==> src/rtl/demux_deser4.sv <==
// Purpose: routes a strobed serial bit stream to one of four channels and assembles W-bit words per channel.
// Latency: a word is presented on q_c/v_c the cycle after the edge that samples its last bit.
// Backpressure: v_c holds until ack_c; a word completing while v_c is held and unacked is dropped and sets ovf_c.
module demux_deser4 #(
    parameter int W = 4
) (
    input  logic         clk,
    input  logic         rst,
    input  logic         D,
    input  logic         s0,
    input  logic         s1,
    input  logic         en,
    input  logic         ack0,
    input  logic         ack1,
    input  logic         ack2,
    input  logic         ack3,
    output logic [W-1:0] q0,
    output logic [W-1:0] q1,
    output logic [W-1:0] q2,
    output logic [W-1:0] q3,
    output logic         v0,
    output logic         v1,
    output logic         v2,
    output logic         v3,
    output logic         ovf0,
    output logic         ovf1,
    output logic         ovf2,
    output logic         ovf3
);

    localparam int CW = (W > 2) ? $clog2(W) : 1;
    localparam logic [CW-1:0] LAST = CW'(W - 1);

    // Per-channel state
    logic [W-1:0]  sr_r  [4];
    logic [CW-1:0] cnt_r [4];
    logic [W-1:0]  q_r   [4];
    logic [3:0]    v_r;
    logic [3:0]    ovf_r;

    // Per-channel decoded control
    logic [1:0]    sel;
    logic [3:0]    ack;
    logic [3:0]    hit;
    logic [3:0]    complete;
    logic [3:0]    load;
    logic [3:0]    drop;
    logic [W-1:0]  word  [4];

    assign sel = {s1, s0};
    assign ack = {ack3, ack2, ack1, ack0};

    // Decode which channel takes this bit and whether that bit finishes a word it can deliver.
    always_comb begin
        for (int c = 0; c < 4; c++) begin
            hit[c]      = 1'b0;
            complete[c] = 1'b0;
            load[c]     = 1'b0;
            drop[c]     = 1'b0;
            word[c]     = {sr_r[c][W-2:0], D};
            hit[c]      = en && (sel == 2'(c));
            complete[c] = hit[c] && (cnt_r[c] == LAST);
            // A held word can be replaced only if the consumer takes it this same cycle.
            load[c]     = complete[c] && (!v_r[c] || ack[c]);
            drop[c]     = complete[c] && v_r[c] && !ack[c];
        end
    end

    // Shift/count on strobe, publish finished words, retire acked words, latch overflow.
    always_ff @(posedge clk) begin
        if (rst) begin
            for (int c = 0; c < 4; c++) begin
                sr_r[c]  <= '0;
                cnt_r[c] <= '0;
                q_r[c]   <= '0;
            end
            v_r   <= '0;
            ovf_r <= '0;
        end else begin
            for (int c = 0; c < 4; c++) begin
                if (hit[c]) begin
                    sr_r[c]  <= word[c];
                    cnt_r[c] <= complete[c] ? '0 : cnt_r[c] + CW'(1);
                end
                if (load[c]) begin
                    q_r[c] <= word[c];
                    v_r[c] <= 1'b1;
                end else if (v_r[c] && ack[c]) begin
                    v_r[c] <= 1'b0;
                end
                if (drop[c]) begin
                    ovf_r[c] <= 1'b1;
                end
            end
        end
    end

    assign q0   = q_r[0];
    assign q1   = q_r[1];
    assign q2   = q_r[2];
    assign q3   = q_r[3];
    assign v0   = v_r[0];
    assign v1   = v_r[1];
    assign v2   = v_r[2];
    assign v3   = v_r[3];
    assign ovf0 = ovf_r[0];
    assign ovf1 = ovf_r[1];
    assign ovf2 = ovf_r[2];
    assign ovf3 = ovf_r[3];

endmodule

==> config.mk <==
export PLATFORM = ihp-sg13g2
export DESIGN_NAME = demux_deser4
export DESIGN_NICKNAME = d
export VERILOG_FILES = /design/src/rtl/demux_deser4.sv
export SDC_FILE = /design/constraint.sdc
export NUM_CORES = 1
export LEC_CHECK = 0
export BUFFER_PORTS_ARGS = -buffer_cell sg13g2_buf_4
export CAP_MARGIN = 20
export CORE_MARGIN = 22
export CORE_UTILIZATION = 40
export DETAILED_ROUTE_END_ITERATION = 10
export SLEW_MARGIN = 10
export SYNTH_ARGS = -nofsm -noshare
export SYNTH_HDL_FRONTEND = slang
export SYNTH_SLANG_ARGS = --single-unit
export TNS_END_PERCENT = 5
==> constraint.sdc <==
create_clock -name clk -period 3.3 [get_ports clk]
set_clock_uncertainty 0.2 [all_clocks]
set_input_delay 0.33 -clock clk [delete_from_list [all_inputs] [get_ports clk]]
set_output_delay 0.33 -clock clk [all_outputs]
set_load 0.05 [all_outputs]
==> run_results.csv, run 1 <==
group,metric,value,unit
sta,drv_slew,0,
clock_tree,cts_buffers,9,
floorplanning,ioPinCount,34,
cells_and_area,seq_area,2156,µm²
synth,yosys.cell_count.top_type,"dfrbpq_1",
placed_design,place_congestion,0.4939,
floorplanning,rows,25,
detailed_routing,drt_iter0_markers,39,
detailed_routing,dr.pass1.iters,4,
power_and_ir_drop,power.switching,147.5,µW
cells_and_area,drive_gt1_share,16.03,%
sta,maxSlewHeadroom,87.06,%
placed_design,place_ws,1.697,ns
detailed_routing,via_count,1450,
placed_design,hpwl,4.691,mm
critical_path,worstPathArrival,1.28,ns
power_and_ir_drop,pwr-share-clk,22.6,%
clock_tree,cts_root_buffer,"buf_4",
detailed_routing,ant_nets,0,
clock_tree,ctsHoldBuffers,0,
placed_design,port_buffers,33,
synth,synth_cell_type_count,25,
power_and_ir_drop,swShare,14.84,%
cells_and_area,layoutNonFillerInstCount,287,
worst_hold_path,hold_class,"primary input to flop",
synth,syn_area,3832,µm²
floorplanning,core,9208,µm²
cells_and_area,multi_input_area,1504,µm²
critical_path,end_kind,"flop",
cells_and_area,utilization,51.41,%
critical_path,crit_path_start,"en",
clock_tree,cts_resized,0,
sta,drv_fanout,0,
power_and_ir_drop,vdd_drop_max,2.589,mV
placed_design,placedCellCount,274,
worst_hold_path,min_from,"rst",
synth,yosys_warnings,1,
sta,fin_crit_sh,41.56,%
sta,setup_slack,1.928,ns
critical_path,r2r-start,"cnt_r[3][0]",
job,maxCapViolCount,0,
sta,tightest_slew,0.3245,ns
clock_tree,postCtsSetupBuffers,0,
run_status,outcome,"finished, final reports clean",
cells_and_area,area_growth,23.53,%
sta,holdWs,0.05591,ns
synth,ys_top_cells_by_count,"44 x dfrbpq_1, 42 x nor2b_1, 22 x mux2_1, 17 x a21oi_1",
global_route,antenna_found_initial,0,
power_and_ir_drop,finalPower,994.0,µW
floorplanning,die-area,20130,µm²
sta,fmax,729.1,MHz
detailed_routing,routed_wl,6.010,mm
synth,yosysTopAreaCell,"dfrbpq_1",
detailed_routing,drc,0,
floorplanning,nWellTaps,0,
global_route,grt_pass1_vias,1547,
clock_tree,clock_latency,0.22,ns
power_and_ir_drop,p_int,846.2,µW
clock_tree,cts.clk_slew.worst_paths,0.05,ns
clock_tree,clk_path_buf_depth,2,
sta,setup_viol,0,
power_and_ir_drop,p_leak,300.1,nW
global_route,grt_usage,4.290,%
power_and_ir_drop,pwr-share-seq,73.2,%
sta,tns,0,ns
sta,rsz0062_at_grt,"false",
synth,ys_seq_area_share,56.25,%
critical_path,start_kind,"primary input",
critical_path,cp_max_fo,8,
sta,finalHoldViolations,0,
clock_tree,htree_levels,3,
cells_and_area,nFillCells,528,
floorplanning,fp.dieH,141.9,µm
global_route,grt_first_pass_wirelength,9.468,mm
sta,fin_crit,1.372,ns
cells_and_area,fin_area,4734,µm²
cells_and_area,insertedDiodeCount,0,
detailed_routing,avgViaCountPerCell,5.052,
synth,syn_area_per_cell,19.16,µm²
detailed_routing,wl_per_cell,20.94,µm
global_route,grt_overflow,0,
synth,synth_top_area_share,56.25,%
global_route,grt_max_degree,9,
synth,post_synth_main_area_contributors,"dfrbpq_1 56%, mux2_1 10%, nor2b_1 9.9%",
floorplanning,initial_core_util,41.62,%
synth,synth_flop_cell,"dfrbpq_1",
critical_path,crit_type,"primary input to flop",
placed_design,dpl-instance-area,4581,µm²
power_and_ir_drop,pwr-share-comb,4.2,%
cells_and_area,fin_nets,295,
clock_tree,clkSinkCount,44,
floorplanning,die_x,141.9,µm
power_and_ir_drop,p_per_area,210.0,nW/µm²
synth,synth-seq-cells,44,
synth,synth_cells,200,
clock_tree,cts_tree,"built",
critical_path,required,3.21,ns
area by class of cell:
type	count	share of cell area [%]
timing repair buffer	44	11.81
clock buffer	9	2.760
clock inverter	4	0.4599
multi-input combinational	134	31.77
inverter	8	0.9199
sequential	44	45.53
tie	44	6.746
worst max-delay path, stage by stage:
cell and delay (ns):
buf_4 0.09, nand3b_1 0.28, nor4_2 0.35, mux2_1 0.23
cell families (layout without fill, tap and decap cells):
kind of cell | count (synthesis) | in the layout | synth area share (%)
AND/OR/NAND/NOR | 83 | 83 | 21.40
flip-flops | 44 | 44 | 56.25
AO/OA/AOI/OAI | 25 | 25 | 5.919
multiplexers | 22 | 22 | 10.42
buffers and inverters | 21 | 65 | 4.309
XOR/XNOR | 4 | 4 | 1.515
other | 1 | 44 | 0.1894
layer usage:
metal   up-vias  wire, µm  GRT usage [%]
Metal5        -         0              0
Metal4        0        10              0
Metal3        5      2951          7.694
Metal2      610      3048          9.675
Metal1      835         -              -
power by group through the flow:
stage	combinational (mW)	clock (mW)	sequential, mW
6_report	0.0413	0.225	0.728
5_1_grt	0.0456	0.250	0.727
4_1_cts	0.0409	0.234	0.727
3_5_place_dp	0.0406	0	0.738
3_3_place_gp	0.0401	0	0.737
2_1_floorplan	0.0291	0	0.737
state kept, by name, summed over array words and instances (netlist names):
name and cells:
v_r 4, sr_r 12, cnt_r 8, ovf_r 4
q_r 16
cell usage in the layout, fill, tap and decap left out:
cell type / n
mux2_1: 22
xnor2_1: 3
and3_1: 1
xor2_1: 1
nand3_1: 9
nand2b_2: 1
nand2_1: 3
o21ai_1: 8
and2_1: 1
nand4_1: 4
nor4_2: 3
inv_1: 12
nand3b_1: 5
nor2b_1: 42
and4_1: 1
a21oi_1: 17
buf_1: 11
tiehi: 44
nand2b_1: 7
buf_4: 42
dfrbpq_1: 44
or3_1: 1
nor2_1: 5
worst paths after layout:
kind	end	slack (ns)	depth (start not counted)
hold reg to reg	ovf_r[3]	0.10	2
setup reg to reg	q_r[3][2]	2.17	3
setup / recovery	q_r[2][3]	1.93	4
hold / removal	sr_r[1][0]	0.06	2
(Power assumes the default switching activity.)
==> run 2, diff against run 1 <==
Settings changed: ABC_AREA set to 1.
Clock period 3.3 ns to 1.3 ns, I/O delays scaled along.
==> run 2 against run 1 <==
The run now ends with negative hold slack unresolved. Synthesized cell count is 7.0% higher. First-iteration DRC count is 87% higher. Global-route usage is 0.39 points higher. Synthesized area is 8.5% lower. Register-to-register slack worse by 1.9 ns. Combinational power grew to 3.7 times the previous value. Worst setup slack worse by 1.9 ns. Via count is 7.9% higher. Cell area is 1.5% lower.
==> run_results.csv, run 2 <==
group,metric,value,unit
sta,holdWs,-0.005825,ns
floorplanning,core,8448,µm²
synth,synth_cells,214,
floorplanning,initial_core_util,41.49,%
global_route,grt_overflow,0,
sta,finalHoldViolations,1,
cells_and_area,nFillCells,485,
floorplanning,rows,24,
power_and_ir_drop,finalPower,2.657,mW
cells_and_area,area_growth,33.07,%
detailed_routing,wl_per_cell,18.90,µm
clock_tree,clkSinkCount,44,
synth,post_synth_main_area_contributors,"dfrbpq_1 61%, nand2_1 9.5%, nand3_1 7.5%",
synth,synth_flop_cell,"dfrbpq_1",
sta,rsz0062_at_grt,"false",
cells_and_area,layoutNonFillerInstCount,318,
detailed_routing,drc,0,
cells_and_area,final_cell_mix,"46 x nand2_1, 44 x buf_4, 44 x dfrbpq_1, 44 x tiehi, 34 x inv_1",
clock_tree,htree_levels,3,
clock_tree,clock_latency,0.23,ns
clock_tree,clk_path_buf_depth,2,
placed_design,placedCellCount,296,
sta,tns,0,ns
global_route,grt_first_pass_wirelength,9.885,mm
placed_design,hpwl,4.590,mm
cells_and_area,fin_area,4665,µm²
cells_and_area,largest_reg_flops,16,
sta,fin_crit_sh,96.08,%
floorplanning,ioPinCount,34,
sta,drv_fanout,0,
clock_tree,cts.clk_slew.worst_paths,0.04,ns
power_and_ir_drop,vdd_drop_max,4.650,mV
global_route,grt_pass1_vias,1645,
clock_tree,cts_root_buffer,"buf_4",
cells_and_area,drive_gt1_share,17.30,%
synth,synth_top_area_share,61.49,%
detailed_routing,routed_wl,6.010,mm
cells_and_area,multi_input_area,1167,µm²
detailed_routing,drt_iter0_markers,73,
power_and_ir_drop,p_leak,258.6,nW
critical_path,cp_max_fo,5,
floorplanning,fp.dieH,137.6,µm
sta,fmax,800.6,MHz
placed_design,port_buffers,33,
sta,maxSlewHeadroom,90.22,%
synth,ys_seq_area_share,61.49,%
cells_and_area,insertedDiodeCount,0,
synth,synth_cell_type_count,17,
cells_and_area,utilization,55.22,%
critical_path,start_kind,"primary input",
synth,synth-seq-cells,44,
floorplanning,die_x,137.6,µm
sta,tightest_slew,0.2453,ns
floorplanning,die-area,18940,µm²
critical_path,worstPathArrival,1.16,ns
job,maxCapViolCount,0,
placed_design,place_congestion,0.4945,
critical_path,crit_type,"primary input to flop",
worst_hold_path,hold_class,"primary input to flop",
synth,yosys_warnings,1,
detailed_routing,via_count,1565,
global_route,antenna_found_initial,0,
critical_path,reg2reg_setup_slack,0.24,ns
synth,yosysTopAreaCell,"dfrbpq_1",
clock_tree,cts_buffers,9,
sta,drv_slew,0,
cells_and_area,mostFrequentLayoutCell,"nand2_1",
detailed_routing,ant_nets,0,
detailed_routing,avgViaCountPerCell,4.921,
run_status,outcome,"finished with violations",
global_route,grt_usage,4.683,%
cells_and_area,fin_nets,326,
synth,yosys.cell_count.top_type,"nand2_1",
placed_design,dpl-instance-area,4347,µm²
synth,ys_top_cells_by_count,"46 x nand2_1, 44 x dfrbpq_1, 30 x inv_1, 29 x nand3_1, 17 x o21ai_1",
cells_and_area,reg_top3,"q_r: 16 flops, sr_r: 12 flops, cnt_r: 8 flops",
clock_tree,cts_tree,"built",
power_and_ir_drop,p_per_area,569.6,nW/µm²
cells_and_area,seq_area,2156,µm²
sta,fin_crit,1.249,ns
synth,syn_area,3505,µm²
synth,syn_area_per_cell,16.38,µm²
global_route,grt_max_degree,9,
run_status,violations,"negative hold slack",
placed_design,place_ws,0.1255,ns
critical_path,required,1.21,ns
sta,setup_slack,0.05099,ns
sta,setup_viol,0,
cells_and_area,regMostFlops,"q_r",
critical_path,end_kind,"flop",
floorplanning,nWellTaps,0,
detailed_routing,dr.pass1.iters,4,
## run 2: critical path, stage by stage
cell and delay, ns:
dlygate4sd3_1 0.37, buf_4 0.09, nor3_1 0.22, nand3_1 0.14
buf_4 0.11, nand3_1 0.04, nand2_1 0.06
## run 2: path summary, 6_finish.rpt
check	cells past startpoint	endpoint	from
setup / recovery	7	q_r[0][0]	s1
hold / removal	5	cnt_r[0][1]	en
setup reg to reg	5	q_r[0][2]	cnt_r[0][0]
hold reg to reg	2	q_r[2][3]	sr_r[2][2]
## run 2: final cells by class
cell class,count,area share (%)
flip-flops and latches,44,46.21
multi-input cells,135,25.01
repair buffers,52,15.17
tie cells,44,6.846
inverters,30,3.501
clock buffers,9,2.800
clock inverters,4,0.4667
## run 2: cells by family after synthesis
group	count (synthesis)	synth area share, %
buffers and inverters	34	5.538
DFF	44	61.49
other	1	0.2070
and+or+nand+nor	107	25.52
AOI/OAI and AO/OA	28	7.246
## run 2: power by group
group | internal [mW] | total (mW) | switching [mW]
combinational | 0.0676 | 0.152 | 0.0841
sequential | 1.91 | 1.94 | 0.0339
clock | 0.264 | 0.565 | 0.301
total | 2.24 | 2.66 | 0.419
## run 2: what timing repair did
item                                    in CTS  in global routing
hold endpoints to repair                    18                  0
hold buffers                                 8                  0
gates resized for setup                      0                  5
endpoints found under the setup margin       0                 21
setup buffers                                0                  1
## run 2: per-layer routing
metal	track usage, %	routed length [µm]
Metal2	12.54	3425
Metal5	0	0
Metal4	0.04889	10
Metal3	6.873	2573
==> run 3, diff against run 2 <==
Settings changed: CORE_MARGIN 22 to 25.
==> run 3 against run 2 <==
The run now ends clean. Cell area fell by 0.62%. Count of clock-buffer cells in the layout did not move. Register-to-register slack barely moved. Final cell count fell by 0.63%. Combinational power fell by 4%. First-iteration DRC count rose by 19%. Non-clock buffer count fell by 2.
==> run_results.csv, run 3 (synthesis gave the netlist of run 2 again) <==
group,metric,value,unit
run_status,outcome,"finished, final reports clean",
floorplanning,core,8448,µm²
job,maxCapViolCount,0,
floorplanning,nWellTaps,0,
power_and_ir_drop,p_int,2.237,mW
power_and_ir_drop,pwr-share-seq,73.0,%
cells_and_area,reg_top3,"q_r: 16 flops, sr_r: 12 flops, cnt_r: 8 flops",
cells_and_area,area_growth,32.25,%
detailed_routing,ant_nets,0,
cells_and_area,insertedDiodeCount,0,
sta,tightest_slew,0.2529,ns
detailed_routing,metal3_wirelength,2.733,mm
critical_path,cp_max_fo,5,
worst_hold_path,hold_class,"primary input to flop",
power_and_ir_drop,p_leak,257.1,nW
floorplanning,initial_core_util,41.49,%
critical_path,path_cells,"buf_4 > nand2_2 > dlygate4sd3_1 > nor2_2 > inv_1 > nor2_1 > nand3_1 > o21ai_1",
clock_tree,cts_buffers,9,
detailed_routing,detail_route.wirelength.metal2,3.285,mm
floorplanning,rows,24,
critical_path,worstPathArrival,1.10,ns
detailed_routing,wl_per_cell,19.14,µm
floorplanning,fp.dieH,143.6,µm
sta,maxSlewHeadroom,89.92,%
clock_tree,cts.clk_slew.worst_paths,0.04,ns
detailed_routing,dr.pass1.iters,4,
power_and_ir_drop,power.switching,413.8,µW
clock_tree,clkSinkCount,44,
clock_tree,cts_root_buffer,"buf_4",
sta,finalHoldViolations,0,
floorplanning,die-area,20630,µm²
sta,holdWs,0.0005344,ns
sta,rsz0062_at_grt,"false",
critical_path,required,1.20,ns
floorplanning,ioPinCount,34,
clock_tree,cts_tree,"built",
placed_design,port_buffers,33,
sta,drv_fanout,0,
detailed_routing,drc,0,
clock_tree,clk_path_buf_depth,2,
global_route,grt_pass1_vias,1586,
cells_and_area,largest_reg_flops,16,
floorplanning,die_x,143.6,µm
sta,fin_crit,1.202,ns
sta,drv_slew,0,
detailed_routing,drt_iter0_markers,87,
power_and_ir_drop,pwr-share-comb,5.5,%
clock_tree,postCtsSetupBuffers,0,
placed_design,hpwl,4.682,mm
placed_design,place_congestion,0.4694,
power_and_ir_drop,pwr-share-clk,21.5,%
cells_and_area,regMostFlops,"q_r",
critical_path,start_kind,"primary input",
power_and_ir_drop,swShare,15.61,%
sta,setup_viol,0,
cells_and_area,drive_gt1_share,15.51,%
global_route,grt_max_degree,9,
power_and_ir_drop,vdd_drop_max,3.621,mV
critical_path,end_kind,"flop",
clock_tree,htree_levels,3,
critical_path,slowest_delay,0.39,ns
cells_and_area,fin_nets,324,
global_route,grt_overflow,0,
cells_and_area,final_cell_mix,"46 x nand2_1, 44 x dfrbpq_1, 44 x tiehi, 42 x buf_4, 33 x inv_1",
cells_and_area,mostFrequentLayoutCell,"nand2_1",
clock_tree,clock_latency,0.23,ns
critical_path,crit_type,"primary input to flop",
global_route,antenna_found_initial,0,
detailed_routing,routed_wl,6.049,mm
global_route,grt_first_pass_wirelength,9.676,mm
critical_path,timing.critical_path.slowest_stage_cell,"dlygate4sd3_1",
power_and_ir_drop,p_per_area,572.0,nW/µm²
detailed_routing,wl_metal4,29,µm
detailed_routing,via_count,1543,
sta,tns,0,ns
detailed_routing,avgViaCountPerCell,4.883,
global_route,grt_usage,4.404,%
sta,fmax,831.7,MHz
sta,fin_crit_sh,92.49,%
-- run 3: path summary, 6_finish.rpt --
kind / startpoint / endpoint / slack, ns / cells past startpoint
worst min register to register: sr_r[3][2] / q_r[3][3] / 0.09 / 2
worst max-delay path: s0 / cnt_r[3][1] / 0.1 / 8
worst max register to register: cnt_r[0][0] / q_r[0][3] / 0.24 / 5
worst min-delay path: en / ovf_r[2] / 0.0005 / 5
-- run 3: area by class of cell --
class	instances	area (µm²)
clock inverter	4	21.77
tie	44	319.3
inverter	30	165.1
clock buffer	9	130.6
multi-input combinational	135	1149
timing repair buffer	50	694.9
sequential	44	2156
fill	501	3812
-- run 3: what timing repair did --
| action | CTS | global route |
|---|---|---|
| hold endpoints to repair | 22 | 0 |
| setup endpoints to repair | 0 | 7 |
| hold buffers | 10 | 0 |
| gates resized for setup | 0 | 1 |
-- run 3: power groups by stage --
stage / registers, mW / clock network [mW] / logic (mW)
2_1_floorplan: 1.95 / 0 / 0.0874
3_3_place_gp: 1.96 / 0 / 0.122
3_5_place_dp: 1.96 / 0 / 0.127
4_1_cts: 1.94 / 0.594 / 0.145
5_1_grt: 1.94 / 0.649 / 0.164
6_report: 1.94 / 0.570 / 0.146
-- run 3: metal layers --
metal	vias up	GRT usage (%)	share of wire (%)
Metal1	888	-	-
Metal2	642	11.10	54
Metal3	13	6.998	45
Metal4	0	0	0.48
Metal5	-	0	0
-- run 3: through the flow --
step	setup slack (ns)	cell area (µm²)	total power, mW	util (%)	cells
after floorplan	0.2207	3818	2.041	-	257
after global placement	0.1404	4318	2.082	51.12	293
after detailed placement	0.1140	4318	2.088	51.12	293
after CTS	0.06700	4634	2.674	54.85	316
after global routing	0.03720	4636	2.751	54.88	316
final	0.09764	4636	2.652	54.88	316
-- run 3: worst max-delay path, delay by kind of cell --
family	cells	cell delay (ns)
AND/OR/NAND/NOR	4	0.41
buffers and inverters	3	0.51
AO/OA/AOI/OAI	1	0.06
